File: config.mk
export PLATFORM = asap7
export DESIGN_NAME = matvec_q
export DESIGN_NICKNAME = d
export VERILOG_FILES = /design/src/rtl/matvec_q.sv
export SDC_FILE = /design/constraint.sdc
export NUM_CORES = 2
export LEC_CHECK = 0
export ABC_AREA = 0
export BUFFER_PORTS_ARGS = -buffer_cell BUFx4_ASAP7_75t_R
export CAP_MARGIN = 25
export CORE_ASPECT_RATIO = 0.6
export CORE_MARGIN = 1.2
export CORE_UTILIZATION = 59
export CORNER = WC
export DETAILED_ROUTE_END_ITERATION = 7
export PLACE_DENSITY = 0.89
export REMOVE_ABC_BUFFERS = 1
export SYNTH_ARGS = -nofsm -noshare
export SYNTH_HDL_FRONTEND = slang
export SYNTH_SLANG_ARGS = --single-unit
File: constraint.sdc
# times in ps, capacitances in fF
create_clock -name clk -period 5150 [get_ports clk]
set_clock_uncertainty 15 [all_clocks]
set_input_delay 515 -clock clk [delete_from_list [all_inputs] [get_ports clk]]
set_output_delay 515 -clock clk [all_outputs]
set_load 1 [all_outputs]
File: src/rtl/matvec_q.sv
// Fixed-point vector x matrix engine: streams operands from 1-cycle-latency RAMs,
// accumulates full-precision products per column, and rescales/saturates/ReLUs at readout.
module matvec_q #(
   parameter int DATA_W    = 16,
   parameter int FRAC_BITS = 8,
   parameter int IN_BITS   = 2,
   parameter int OUT_BITS  = 4,
   parameter int ACC_W     = 40
) (
   input  logic                clk,
   input  logic                rst,
   input  logic                start,
   input  logic                acc_en,
   input  logic                relu_en,
   output logic [IN_BITS-1:0]  vec_addr,
   output logic [IN_BITS-1:0]  row_addr,
   output logic [OUT_BITS-1:0] col_addr,
   output logic                rd_en,
   input  logic [DATA_W-1:0]   vec_data,
   input  logic [DATA_W-1:0]   mat_data,
   output logic                busy,
   output logic                done,
   input  logic [OUT_BITS-1:0] rd_sel,
   output logic [DATA_W-1:0]   data_out,
   output logic                data_sat
);

   localparam int CNT_W = IN_BITS + OUT_BITS;
   localparam int M     = 1 << OUT_BITS;
   localparam int PW    = 2 * DATA_W;

   localparam logic signed [ACC_W-1:0] SAT_HI = {{(ACC_W-DATA_W+1){1'b0}}, {(DATA_W-1){1'b1}}};
   localparam logic signed [ACC_W-1:0] SAT_LO = {{(ACC_W-DATA_W+1){1'b1}}, {(DATA_W-1){1'b0}}};

   typedef enum logic [2:0] {IDLE, CLEAR, RUN, DRAIN, DONE} state_t;

   state_t                    state_q, state_d;
   logic [CNT_W-1:0]          cnt_q, cnt_d;
   logic                      rd_en_q, rd_en_d;
   logic                      relu_q, relu_d;
   logic                      valid_q;
   logic [OUT_BITS-1:0]       jd_q;
   logic signed [ACC_W-1:0]   acc_q [M];
   logic signed [PW-1:0]      prod;
   logic signed [ACC_W-1:0]   prodExt;
   logic signed [ACC_W-1:0]   shifted;

   always_comb begin
      state_d = state_q;
      cnt_d   = cnt_q;
      relu_d  = relu_q;
      case (state_q)
         IDLE: begin
            if (start) begin
               relu_d  = relu_en;
               state_d = acc_en ? RUN : CLEAR;
            end
         end
         CLEAR: state_d = RUN;
         RUN: begin
            // The read counter wraps back to 0 after the last read, so addresses rest at 0.
            cnt_d = cnt_q + 1'b1;
            if (cnt_q == '1) state_d = DRAIN;
         end
         DRAIN:   state_d = DONE;
         DONE:    state_d = IDLE;
         default: state_d = IDLE;
      endcase
      rd_en_d = (state_d == RUN);
   end

   assign prod    = PW'($signed(vec_data)) * PW'($signed(mat_data));
   assign prodExt = {{(ACC_W-PW){prod[PW-1]}}, prod};

   always_ff @(posedge clk) begin
      if (rst) begin
         state_q <= IDLE;
         cnt_q   <= '0;
         rd_en_q <= 1'b0;
         relu_q  <= 1'b0;
         valid_q <= 1'b0;
         jd_q    <= '0;
         for (int j = 0; j < M; j++) acc_q[j] <= '0;
      end else begin
         state_q <= state_d;
         cnt_q   <= cnt_d;
         rd_en_q <= rd_en_d;
         relu_q  <= relu_d;
         // Column index travels with the read so it lines up with the returning data.
         valid_q <= rd_en_q;
         jd_q    <= cnt_q[OUT_BITS-1:0];
         if (state_q == CLEAR) begin
            for (int j = 0; j < M; j++) acc_q[j] <= '0;
         end else if (valid_q) begin
            acc_q[jd_q] <= acc_q[jd_q] + prodExt;
         end
      end
   end

   assign vec_addr = cnt_q[CNT_W-1:OUT_BITS];
   assign row_addr = cnt_q[CNT_W-1:OUT_BITS];
   assign col_addr = cnt_q[OUT_BITS-1:0];
   assign rd_en    = rd_en_q;
   assign busy     = (state_q == CLEAR) || (state_q == RUN) || (state_q == DRAIN);
   assign done     = (state_q == DONE);

   always_comb begin
      shifted  = acc_q[rd_sel] >>> FRAC_BITS;
      data_out = shifted[DATA_W-1:0];
      data_sat = 1'b0;
      if (shifted > SAT_HI) begin
         data_out = SAT_HI[DATA_W-1:0];
         data_sat = 1'b1;
      end else if (shifted < SAT_LO) begin
         data_out = SAT_LO[DATA_W-1:0];
         data_sat = 1'b1;
      end
      if (relu_q && shifted[ACC_W-1]) begin
         data_out = '0;
         data_sat = 1'b0;
      end
   end

endmodule
File: asap7_excerpts/config.mk
# Excerpt of asap7/config.mk
# The design's config.mk overrides what is set with ?=.
export DONT_USE_CELLS          = *x1p*_ASAP7* *xp*_ASAP7*
export DONT_USE_CELLS          += SDF* ICG*
export MIN_ROUTING_LAYER       ?= M2
export MIN_CLK_ROUTING_LAYER   ?= M4
export MAX_ROUTING_LAYER       ?= M7
File: asap7_excerpts/tech.lef
# Excerpt of asap7/lef/asap7_tech_1x_201209.lef
LAYER M1
  TYPE ROUTING ;
  DIRECTION VERTICAL ;
  PITCH 0.036 ;
  WIDTH 0.018 ;
END M1
LAYER M2
  TYPE ROUTING ;
  DIRECTION HORIZONTAL ;
  WIDTH 0.018 ;
  PITCH 0.045 0.036 ;
END M2
LAYER M3
  TYPE ROUTING ;
  DIRECTION VERTICAL ;
  PITCH 0.036 ;
  WIDTH 0.018 ;
END M3
LAYER M4
  TYPE ROUTING ;
  DIRECTION HORIZONTAL ;
  PITCH 0.048 ;
  WIDTH 0.024 ;
END M4
LAYER M5
  TYPE ROUTING ;
  DIRECTION VERTICAL ;
  PITCH 0.048 ;
  WIDTH 0.024 ;
END M5
LAYER M6
  TYPE ROUTING ;
  DIRECTION HORIZONTAL ;
  PITCH 0.064 ;
  WIDTH 0.032 ;
END M6
LAYER M7
  TYPE ROUTING ;
  DIRECTION VERTICAL ;
  PITCH 0.064 ;
  WIDTH 0.032 ;
  TYPE ROUTING ;
  DIRECTION VERTICAL ;
END M7
# Excerpt of asap7/lef/asap7sc7p5t_28_R_1x_220121a.lef
SITE asap7sc7p5t
  CLASS CORE ;
  SIZE 0.054 BY 0.270 ;
END asap7sc7p5t
File: asap7_excerpts/setRC.tcl
# Excerpt of asap7/setRC.tcl
# Resistance in kohm and capacitance in fF, per um of wire. Final timing uses extracted values instead.
set_layer_rc -layer M2 -resistance 4.62311E-02 -capacitance 1.84542E-01
set_layer_rc -layer M3 -resistance 3.63251E-02 -capacitance 1.53955E-01
set_layer_rc -layer M4 -resistance 2.03083E-02 -capacitance 1.89434E-01
set_layer_rc -layer M5 -resistance 1.93005E-02 -capacitance 1.71593E-01
set_layer_rc -layer M6 -resistance 1.18619E-02 -capacitance 1.76146E-01
set_layer_rc -layer M7 -resistance 1.25311E-02 -capacitance 1.47030E-01
set_wire_rc -signal -resistance 3.23151E-02 -capacitance 1.73323E-01
set_wire_rc -clock -resistance 5.13971E-02 -capacitance 1.44549E-01
File: asap7_excerpts/cells.lib
/* Excerpt of the cell library that the flow read, with its values unchanged. It holds, for a
   selection of cell families, the type with the most total area after synthesis. Some cells of the
   worst setup path after layout are included. Delay tables are given for some arcs of that path,
   cut to the rows and columns near its slews and loads. Of an arc's conditions, only those that set
   its delay on the path are kept. The other tables are samples, cut to their first index points.
   All files have the units and conditions of the first. Other cells, attributes and tables are
   omitted. */
/* asap7/lib/NLDM/asap7sc7p5t_AO_RVT_SS_nldm_211120.lib.gz */
library (asap7sc7p5t_AO_RVT_SS_nldm_211120) {
  delay_model : table_lookup;
  capacitive_load_unit (1,ff);
  leakage_power_unit : "1pW";
  time_unit : "1ps";
  voltage_unit : "1V";
  input_threshold_pct_fall : 50;
  input_threshold_pct_rise : 50;
  nom_temperature : 100;
  nom_voltage : 0.63;
  output_threshold_pct_fall : 50;
  output_threshold_pct_rise : 50;
  slew_lower_threshold_pct_fall : 10;
  slew_lower_threshold_pct_rise : 10;
  slew_upper_threshold_pct_fall : 90;
  slew_upper_threshold_pct_rise : 90;
  operating_conditions (PVT_0P63V_100C) {
    process : 1;
    temperature : 100;
    voltage : 0.63;
  }
  lu_table_template (delay_template_7x7_x1) {
    variable_1 : input_net_transition;
    variable_2 : total_output_net_capacitance;
  }
  cell (AO21x1_ASAP7_75t_R) {
    area : 0.08748;
    leakage_power () {
      value : 1595.57;
    }
    pin (Y) {
      direction : output;
      function : "(A1 * A2) + (B)";
      max_capacitance : 46.08;
      timing () {
        related_pin : "A2";
        timing_sense : positive_unate;
        timing_type : combinational;
        cell_fall (delay_template_7x7_x1) {
          index_1 ("20, 40, 80");
          index_2 ("0.72, 1.44");
          values ( \
            "32.7014, 37.2763", \
            "38.4522, 42.9665", \
            "46.2973, 51.1757" \
          );
        }
      }
    }
    pin (A1) {
      direction : input;
      capacitance : 0.514506;
      rise_capacitance : 0.514506;
      fall_capacitance : 0.50706;
    }
    pin (A2) {
      direction : input;
      capacitance : 0.528252;
      rise_capacitance : 0.528014;
      fall_capacitance : 0.528252;
    }
    pin (B) {
      direction : input;
      capacitance : 0.529141;
      rise_capacitance : 0.525341;
      fall_capacitance : 0.529141;
    }
  }
}
/* asap7/lib/NLDM/asap7sc7p5t_INVBUF_RVT_SS_nldm_220122.lib.gz */
library (asap7sc7p5t_INVBUF_RVT_SS_nldm_211120) {
  lu_table_template (delay_template_7x7_x1) {
    variable_1 : input_net_transition;
    variable_2 : total_output_net_capacitance;
  }
  cell (BUFx5_ASAP7_75t_R) {
    area : 0.11664;
    pin (Y) {
      direction : output;
      function : "A";
      max_capacitance : 184.32;
      timing () {
        related_pin : "A";
        timing_sense : positive_unate;
        timing_type : combinational;
        cell_rise (delay_template_7x7_x1) {
          index_1 ("20, 40, 80, 160, 320");
          index_2 ("23.04, 46.08, 92.16");
          values ( \
            "62.3633, 92.3516, 151.897", \
            "69.5564, 99.6593, 159.125", \
            "82.1981, 112.096, 171.504", \
            "99.8449, 129.812, 189.369", \
            "124.484, 154.519, 213.86" \
          );
        }
      }
    }
    pin (A) {
      direction : input;
      capacitance : 0.587514;
      rise_capacitance : 0.58747;
      fall_capacitance : 0.587514;
    }
  }
}
/* asap7/lib/NLDM/asap7sc7p5t_OA_RVT_SS_nldm_211120.lib.gz */
library (asap7sc7p5t_OA_RVT_SS_nldm_211120) {
  lu_table_template (delay_template_7x7_x1) {
    variable_1 : input_net_transition;
    variable_2 : total_output_net_capacitance;
  }
  cell (OA211x2_ASAP7_75t_R) {
    area : 0.11664;
    pin (Y) {
      direction : output;
      function : "(A1 * B * C) + (A2 * B * C)";
      max_capacitance : 92.16;
      timing () {
        related_pin : "B";
        timing_sense : positive_unate;
        timing_type : combinational;
        when : "(A1 * A2 * C)";
        cell_fall (delay_template_7x7_x1) {
          index_1 ("10, 20");
          index_2 ("1.44, 2.88, 5.76");
          values ( \
            "54.3689, 60.5942, 70.3764", \
            "57.5715, 63.7942, 73.5612" \
          );
        }
      }
    }
    pin (A1) {
      direction : input;
      capacitance : 0.452518;
      rise_capacitance : 0.450054;
      fall_capacitance : 0.452518;
    }
    pin (A2) {
      direction : input;
      capacitance : 0.481403;
      rise_capacitance : 0.481403;
      fall_capacitance : 0.480953;
    }
    pin (B) {
      direction : input;
      capacitance : 0.364942;
      rise_capacitance : 0.364942;
      fall_capacitance : 0.359935;
    }
    pin (C) {
      direction : input;
      capacitance : 0.375156;
      rise_capacitance : 0.375156;
      fall_capacitance : 0.368269;
    }
  }
}
/* asap7/lib/NLDM/asap7sc7p5t_SEQ_RVT_SS_nldm_220123.lib */
library (asap7sc7p5t_SEQ_RVT_SS_nldm_220123) {
  power_lut_template (passive_power_template_7x1) {
    variable_1 : input_transition_time;
  }
  cell (DFFHQNx1_ASAP7_75t_R) {
    area : 0.2916;
    leakage_power () {
      value : 3148.24;
    }
    pin (QN) {
      direction : output;
      function : "IQN";
      max_capacitance : 46.08;
    }
    pin (CLK) {
      direction : input;
      capacitance : 0.446638;
      rise_capacitance : 0.446567;
      fall_capacitance : 0.446638;
      internal_power () {
        when : "(!D * !QN)";
        fall_power (passive_power_template_7x1) {
          index_1 ("5, 10, 20");
          values ( \
            "0.451302, 0.449199, 0.445102" \
          );
        }
      }
    }
    pin (D) {
      direction : input;
      capacitance : 0.524726;
      rise_capacitance : 0.524726;
      fall_capacitance : 0.518657;
    }
    ff (IQN,IQNN) {
      clocked_on : "CLK";
      next_state : "!D";
    }
  }
}
/* asap7/lib/NLDM/asap7sc7p5t_SIMPLE_RVT_SS_nldm_211120.lib.gz */
library (asap7sc7p5t_SIMPLE_RVT_SS_nldm_211120) {
  lu_table_template (delay_template_7x7_x1) {
    variable_1 : input_net_transition;
    variable_2 : total_output_net_capacitance;
  }
  power_lut_template (power_template_7x7_x1) {
    variable_1 : input_transition_time;
    variable_2 : total_output_net_capacitance;
  }
  cell (FAx1_ASAP7_75t_R) {
    area : 0.20412;
    leakage_power () {
      value : 2874.07;
    }
    pin (CON) {
      direction : output;
      function : "(!A * !B) + (!A * !CI) + (!B * !CI)";
      max_capacitance : 46.08;
      internal_power () {
        related_pin : "CI";
        when : "(!A * B)";
        rise_power (power_template_7x7_x1) {
          index_1 ("5, 10");
          index_2 ("0.72, 1.44");
          values ( \
            "0.164031, 0.164615", \
            "0.163031, 0.16404" \
          );
        }
      }
    }
    pin (SN) {
      direction : output;
      function : "(A * B * !CI) + (A * !B * CI) + (!A * B * CI) + (!A * !B * !CI)";
      max_capacitance : 46.08;
    }
    pin (A) {
      direction : input;
      capacitance : 1.68142;
      rise_capacitance : 1.68142;
      fall_capacitance : 1.67812;
    }
    pin (B) {
      direction : input;
      capacitance : 1.83977;
      rise_capacitance : 1.83875;
      fall_capacitance : 1.83977;
    }
    pin (CI) {
      direction : input;
      capacitance : 1.3961;
      rise_capacitance : 1.3915;
      fall_capacitance : 1.3961;
    }
  }
  cell (NAND2x1_ASAP7_75t_R) {
    area : 0.08748;
    pin (Y) {
      direction : output;
      function : "(!A) + (!B)";
      max_capacitance : 46.08;
      timing () {
        related_pin : "B";
        timing_sense : negative_unate;
        timing_type : combinational;
        cell_fall (delay_template_7x7_x1) {
          index_1 ("160, 320");
          index_2 ("0.72, 1.44");
          values ( \
            "28.3729, 38.0318", \
            "34.65, 47.8183" \
          );
        }
      }
    }
    pin (A) {
      direction : input;
      capacitance : 0.924899;
      rise_capacitance : 0.924899;
      fall_capacitance : 0.89242;
    }
    pin (B) {
      direction : input;
      capacitance : 0.924444;
      rise_capacitance : 0.924352;
      fall_capacitance : 0.924444;
    }
  }
  cell (OR3x1_ASAP7_75t_R) {
    area : 0.08748;
    pin (Y) {
      direction : output;
      function : "(A) + (B) + (C)";
      max_capacitance : 46.08;
      timing () {
        related_pin : "C";
        timing_sense : positive_unate;
        timing_type : combinational;
        cell_fall (delay_template_7x7_x1) {
          index_1 ("10, 20, 40");
          index_2 ("0.72, 1.44, 2.88");
          values ( \
            "44.2832, 49.8127, 58.8612", \
            "46.2898, 51.8108, 60.8392", \
            "49.9615, 55.4759, 64.4735" \
          );
        }
      }
    }
    pin (A) {
      direction : input;
      capacitance : 0.549179;
      rise_capacitance : 0.549179;
      fall_capacitance : 0.548439;
    }
    pin (B) {
      direction : input;
      capacitance : 0.510903;
      rise_capacitance : 0.504309;
      fall_capacitance : 0.510903;
    }
    pin (C) {
      direction : input;
      capacitance : 0.511424;
      rise_capacitance : 0.50249;
      fall_capacitance : 0.511424;
    }
  }
}
Word level (Yosys, flattened, before mapping)
Memory sizes are Yosys's and may differ from the RTL's. A register that Yosys moved wholly into a read port is not among the register bits.
Index checks and enable logic that the tools add are counted.
{"block": "classes", "n_addsub": 2, "multipliers": 1, "magnitude_cmp": 2, "eq_ne": 6, "mux": 39, "n_bitwise": 16, "n_reduce_logical": 6}
{"cell": "40-bit two-way mux", "count": 17}
{"cell": "16-bit two-way mux", "count": 3}
{"cell": "40-bit by 32-bit adder with 40-bit output", "count": 1}
{"cell": "40-bit OR reduction", "count": 1}
{"cell": "32-bit by 16-bit > comparator with 1-bit output, second input constant", "count": 1}
{"cell": "32-bit by 16-bit < comparator with 1-bit output, second input constant", "count": 1}
{"cell": "16-bit by 16-bit multiplier with 32-bit output", "count": 1}
{"cell": "1-bit bitwise OR", "count": 16}
{"cell": "1-bit two-way mux", "count": 13}
{"cell": "3-bit case mux with 4 select lines", "count": 1}
{"cell": "3-bit by 2-bit == test with 1-bit output, second input constant", "count": 3}
{"cell": "4-bit two-way mux", "count": 2}
{"cell": "6-bit by 1-bit adder with 6-bit output, second input constant", "count": 1}
{"cell": "6-bit == test, second input constant", "count": 1}
{"cell": "3-bit two-way mux", "count": 2}
{"cell": "3-bit by 1-bit == test with 1-bit output, second input constant", "count": 1}
{"cell": "3-bit == test, second input constant", "count": 1}
{"cell": "3-bit zero test", "count": 1}
{"cell": "1-bit logical OR", "count": 2}
{"cell": "2-bit two-way mux", "count": 1}
{"cell": "2-bit AND reduction", "count": 1}
{"cell": "1-bit logical AND", "count": 1}
{"block": "totals", "register_bits": 16, "mem_bits_rw": 640, "input_bits": 41, "output_inout_bits": 28, "word_cells": 79, "memories": 1}
{"name": "acc_q", "depth": 16, "word_bits": 40, "read_ports": 2, "rd_ports_with_merged_regs": 1, "wr": 16, "line_no": "43", "rtl": "logic signed [ACC_W-1:0] acc_q [M];"}

Longest topological paths before layout
{"block": "logic_depth", "word_depth": 6, "ltp_mapped": 33, "depth_no_buf": 26}

Least setup slack after synthesis
No wires, ideal clock.
{"block": "synth_path", "path_kind": "in2reg", "startpoint": "input mat_data[2]", "endpoint": "memory acc_q[10][39]", "setup_ps": 29.7, "arrival_ps": 2053.4, "required_time_ps": 5105.3, "slack_ps": 3051.9, "stages": 25, "path_buffers": 3, "cell_sequence": "BUFx2 XNOR2x2 XNOR2x2 AND2x2 AO21x1 AO32x1 AND2x2 FAx1 FAx1 FAx1 INVx1 FAx1 OR2x2 MAJx2 MAJx2 MAJx2 MAJx2 MAJx2 OA21x2 OR4x1 AO21x1 OA211x2 BUFx6f BUFx12f OAI22x1"}
{"element": "from (decl)", "line_no": "20", "rtl": "input logic [DATA_W-1:0] mat_data,"}
{"element": "to (decl)", "line_no": "43"}

Final worst setup path
{"block": "layout_path", "startpoint": "input rd_sel[0]", "endpoint": "output data_out[14]"}
{"block": "layout_via", "elab_chain_len": 5, "elab_cells_between_ends": 7, "cone_classes": "2 x order compare; 3 x mux; 1 x reduce/logical; 1 x memory"}
{"element": "from (decl)", "line_no": "23", "rtl": "input logic [OUT_BITS-1:0] rd_sel,"}
{"element": "memory 16 x 40 bit (*)"}
{"element": "32-bit by 16-bit < comparator with 1-bit output", "line_no": "114", "rtl": "end else if (shifted < SAT_LO) begin"}
{"element": "16-bit two-way mux", "line_no": "114"}
{"element": "16-bit two-way mux", "line_no": "111", "rtl": "if (shifted > SAT_HI) begin"}
{"element": "16-bit two-way mux (*)", "line_no": "118", "rtl": "if (relu_q && shifted[ACC_W-1]) begin"}
{"element": "to (decl)", "line_no": "24", "rtl": "output logic [DATA_W-1:0] data_out,"}
Mark *: on every way between the ends. The rest lies on a longest branch, timed or not.

Cells and area after synthesis, for the excerpt's cell types
{"cell": "DFFHQNx1", "count": 656, "area_um2": 191.290}
{"cell": "FAx1", "count": 297, "area_um2": 60.624}
{"cell": "AO21x1", "count": 673, "area_um2": 58.874}
{"cell": "OA211x2", "count": 415, "area_um2": 48.406}
{"cell": "NAND2x1", "count": 464, "area_um2": 40.591}
{"cell": "OR3x1", "count": 153, "area_um2": 13.384}
{"cell": "types not in the excerpt (36)", "count": 3575, "area_um2": 295.216}
{"cell": "all cells", "count": 6233, "area_um2": 708.384}

Slew, load and delay along the final worst setup path
Extracted parasitics: loads include the wires, and delays are computed at the effective capacitance, not at the whole load.
{"block": "layout_path_start", "path_kind": "in2out", "port_arrival_ps": 515.0}
{"cell": "BUFx12f", "pins": "A->Y", "edge_in_out": "rise->rise", "wire_delay_in_ps": 0.2, "input_transition_ps": 0.8, "fanout": 46, "load_fF": 39.84, "arc_delay_ps": 31.4}
{"cell": "BUFx5", "pins": "A->Y", "edge_in_out": "rise->rise", "wire_delay_in_ps": 14.4, "input_transition_ps": 75.8, "fanout": 78, "load_fF": 69.48, "arc_delay_ps": 110.5}
{"cell": "BUFx5", "pins": "A->Y", "edge_in_out": "rise->rise", "wire_delay_in_ps": 51.4, "input_transition_ps": 277.9, "fanout": 77, "load_fF": 66.55, "arc_delay_ps": 142.0}
{"cell": "BUFx5", "pins": "A->Y", "edge_in_out": "rise->rise", "wire_delay_in_ps": 8.7, "input_transition_ps": 231.3, "fanout": 77, "load_fF": 67.65, "arc_delay_ps": 141.4}
{"cell": "BUFx2", "pins": "A->Y", "edge_in_out": "rise->rise", "wire_delay_in_ps": 58.7, "input_transition_ps": 285.6, "fanout": 36, "load_fF": 29.74, "arc_delay_ps": 163.6}
{"cell": "NAND2x1", "pins": "B->Y", "edge_in_out": "rise->fall", "wire_delay_in_ps": 12.9, "input_transition_ps": 237.6, "fanout": 1, "load_fF": 0.72, "arc_delay_ps": 31.4}
{"cell": "OA211x2", "pins": "C->Y", "edge_in_out": "fall->fall", "wire_delay_in_ps": 0.1, "input_transition_ps": 47.2, "fanout": 1, "load_fF": 0.62, "arc_delay_ps": 66.8}
{"cell": "OR3x1", "pins": "C->Y", "edge_in_out": "fall->fall", "wire_delay_in_ps": 0.0, "input_transition_ps": 26.3, "fanout": 1, "load_fF": 0.40, "arc_delay_ps": 45.0}
{"cell": "OA211x2", "pins": "B->Y", "edge_in_out": "fall->fall", "wire_delay_in_ps": 0.0, "input_transition_ps": 19.1, "fanout": 1, "load_fF": 0.61, "arc_delay_ps": 53.7}
{"cell": "AO21x1", "pins": "B->Y", "edge_in_out": "fall->fall", "wire_delay_in_ps": 0.0, "input_transition_ps": 22.8, "fanout": 1, "load_fF": 3.54, "arc_delay_ps": 50.9}
{"cell": "AO21x1", "pins": "A2->Y", "edge_in_out": "fall->fall", "wire_delay_in_ps": 1.1, "input_transition_ps": 47.1, "fanout": 1, "load_fF": 0.75, "arc_delay_ps": 40.0}
{"cell": "BUFx4", "pins": "A->Y", "edge_in_out": "fall->fall", "wire_delay_in_ps": 0.1, "input_transition_ps": 18.4, "fanout": 1, "load_fF": 1.50, "arc_delay_ps": 41.6}
{"block": "layout_path_end", "arrival_ps": 1581.2, "required_time_ps": 4620.0, "slack_ps": 3038.8}

==> results.json <==
{
  "gp_routability_congestion": 0.629,
  "worstPathRequired_ps": 4620,
  "crit_fanout": 78,
  "rr_startpoint": "jd_q[0]",
  "synthSimpleGateAreaFrac_pct": 24.9,
  "worst_path_max_delay_cell": "BUFx2",
  "first_global_vias": 49500,
  "max_slew_violation_count": 0,
  "crit_type": "in2out",
  "crit_path_cell_trace": "BUFx12f -> BUFx5 -> BUFx5 -> BUFx5 -> BUFx2 -> NAND2x1 -> OA211x2 -> OR3x1 -> OA211x2 -> AO21x1 -> AO21x1 -> BUFx4",
  "hpwlAfterDp_mm": 12.7,
  "portBuffers": 68,
  "die_area_sq_um": 1380,
  "clock_tree_from_tritoncts": "done",
  "synth_fa_ha_area_share_pct": 9.60,
  "nets": 6229,
  "drc": 0,
  "cell_count_of_the_worst_hold_path": 1,
  "vias_per_cell": 9.22,
  "min_delay_worst_endpoint": "acc_q[12][3]",
  "drtAntennaViolNets": 0,
  "cp_data_arrival_time_ps": 1581,
  "cts_max_path_buffers": 3,
  "first_iter_violations": 2059,
  "cts_root_buf": "BUFx16f",
  "synth_largest_area_cell": "DFFHQNx1",
  "tritoncts.num_buffers": 29,
  "timing.max_slew.rel_slack_pct": 5.73,
  "post-route-min-period_ps": 2111,
  "global_route_wire_length_before_repair_mm": 28.6,
  "pin_count": 69,
  "via_total_after_detailed_routing": 56800,
  "setup_total_negative_slack_ps": 0,
  "setup.worst_path.start_class": "input port",
  "area_growth_pct": 0,
  "synth.yosys.seq_area_share_pct": 27.0,
  "reg2reg_depth": 27,
  "synth_top_flop_cell": "DFFHQNx1",
  "insertedDiodeCount": 0,
  "routed_wirelength_mm": 19.7,
  "timing_worst_slew_pin_value_ps": 302,
  "ys_seq_elements": 656,
  "die-height_um": 29.2,
  "drtPass1Iterations": 5,
  "floorplan.initialDensity_pct": 59.9,
  "holdBufCountCts": 0,
  "postSynth.asyncResetShare_pct": 0,
  "worstHoldStart": "acc_q[12][3]",
  "fp.dieW_um": 47.1,
  "period_share_pct": 41.0,
  "holdCritPathClass": "reg2reg",
  "global_route.overflow_total": 0,
  "yosys.cell_types.count": 42,
  "yosysWarningCount": 1,
  "grt.total_usage_pct": 16.5,
  "synth_top_cells_by_area": "DFFHQNx1 (27%), FAx1 (8.6%), AO21x1 (8.3%)",
  "numClockSinks": 656,
  "cts.clk_slew.worst_paths_ps": 23,
  "report.final.hold_viol_count": 0,
  "design.core.area_sq_um": 1180,
  "regToRegEndpoint": "acc_q[4][39]",
  "drive_above_1_share_pct": 23.0,
  "post_synthesis_xor_xnor_area_fraction_pct": 4.40,
  "drv_cap": 0,
  "setup.reg_to_reg.worst_slack_ps": 3050,
  "post-cts-setup-buffers": 0,
  "post_cts_sizing": 0,
  "mean_area_per_synthesized_cell_sq_um": 0.114,
  "synthesis.area_sq_um": 708,
  "timing.critical_path.to_type": "primary output",
  "final-setup-viol-count": 0,
  "post_synth_inst_count": 6233,
  "unrepaired_setup_endpoints_after_global_routing": "no",
  "maxClockFrequency_mhz": 474,
  "largest_net_degree_at_the_start_of_global_routing": 115,
  "timing.critical_path.slowest_cell_delay_ps": 164,
  "routedWlPerCell_um": 3.19,
  "cpMostUsedCell": "BUFx5",
  "worstSkewPairLatency_ps": 131,
  "std_cell_rows": 98,
  "synth_comb_area_leader": "simple AND/OR/NAND/NOR gates",
  "outcome": "finished, final reports clean",
  "post_synthesis_compound_gate_area_fraction_pct": 22.0,
  "filler_cell_count": 5329,
  "clock_tree.htree_level_count": 1,
  "synth_top_area_share_pct": 27.0
}
-- through the flow --
step / std cells / setup slack (ps) / utilization [%] / cell area, sq um / hold slack [ps]
floorplan: 5709 / 38.6 / - / 670 / 58.8
global placement: 6106 / 2977 / 58.5 / 692 / 60.2
detailed placement: 6106 / 2948 / 58.5 / 692 / 60.5
CTS: 6158 / 3068 / 59.9 / 708 / 61.1
global route: 6158 / 2998 / 59.9 / 708 / 63.1
finish: 6158 / 3039 / 59.9 / 708 / 61.6
-- final cells by class --
class	instances	area (sq um)	area share, %
multi-input combinational	3989	432	61.0
sequential	656	191	27.0
inverter	1064	46.8	6.60
clock buffer	44	15.8	2.24
timing repair buffer	151	14.7	2.08
tap	246	7.17	1.01
clock inverter	8	0.714	0.101
-- cells in the mapped netlist, types with 3 or more instances --
cell type,count
XNOR2x1,5
OR3x1,153
NOR3x1,3
MAJx2,56
INVx1,1062
AND4x1,47
OA22x2,3
BUFx2,507
AND5x1,5
AND3x1,672
AND2x2,288
NOR2x1,192
DFFHQNx1,656
AOI21x1,12
OAI22x1,158
AO21x1,673
XNOR2x2,126
AO31x2,18
XOR2x2,63
OAI21x1,53
FAx1,297
OR5x1,3
OA21x2,108
OA31x2,3
OR2x2,63
OA211x2,415
NAND3x1,3
BUFx3,14
OR4x1,93
AO32x1,4
NAND2x1,464
-- metal layers --
layer	wire length, um	track usage (%)
M5	592	2.58
M3	8560	30.3
M4	5080	8.99
M6	65	0
M2	5340	39.2
M7	18	0.0847
-- how the worst max path moves through the flow --
stage,from,endpoint,slack (ps),depth (start not counted)
2_1_floorplan,jd_q[0],acc_q[2][39],39,26
3_3_place_gp,mat_data[2],acc_q[6][39],2977,23
3_5_place_dp,mat_data[2],acc_q[4][39],2948,23
4_1_cts,mat_data[2],acc_q[4][39],3068,23
5_1_grt,mat_data[2],acc_q[4][39],2998,23
6_report,rd_sel[0],data_out[14],3039,12
-- worst max-delay path: cells and delay by family --
family / cells / cell delay (ps)
AO/OA/AOI/OAI: 4 / 211
AND/OR/NAND/NOR: 2 / 76
buffers and inverters: 6 / 630
-- placed cells by master (no fill, tap or decap), types with 12 or more instances in the layout --
| cell | Yosys | routed |
|---|---|---|
| NAND2x1 | 464 | 464 |
| OA21x2 | 108 | 108 |
| AO31x2 | 18 | 18 |
| XNOR2x2 | 126 | 126 |
| BUFx24 | 0 | 32 |
| AO21x1 | 673 | 673 |
| DFFHQNx1 | 656 | 654 |
| NOR2x1 | 192 | 191 |
| AND3x1 | 672 | 672 |
| OAI21x1 | 53 | 53 |
| MAJx2 | 56 | 56 |
| INVx1 | 1062 | 1056 |
| AND2x2 | 288 | 288 |
| AOI21x1 | 12 | 12 |
| OR4x1 | 93 | 93 |
| OR3x1 | 153 | 153 |
| OA211x2 | 415 | 415 |
| OAI22x1 | 158 | 158 |
| OR2x2 | 63 | 63 |
| BUFx4 | 0 | 66 |
| FAx1 | 297 | 297 |
| XOR2x2 | 63 | 63 |
| AND4x1 | 47 | 47 |
| BUFx5 | 0 | 20 |
| BUFx2 | 507 | 51 |
-- kinds of logic after synthesis --
| kind of cell | count (synthesis) |
|---|---|
| AOI/OAI and AO/OA | 1456 |
| xor gates and xnor gates | 194 |
| adders and majority gates | 353 |
| buffers and inverters | 1588 |
| DFF | 656 |
| and+or+nand+nor | 1986 |
-- registers in the layout, indices dropped and copies added, names as in the netlist --
signal / flops
rd_en: 1
jd_q: 4
valid_q: 1
state_q: 3
cnt_q: 6
acc_q: 640
relu_q: 1
Power is not shown: default switching activity piles up to over one toggle a cycle in this logic, so the estimate is an artifact.
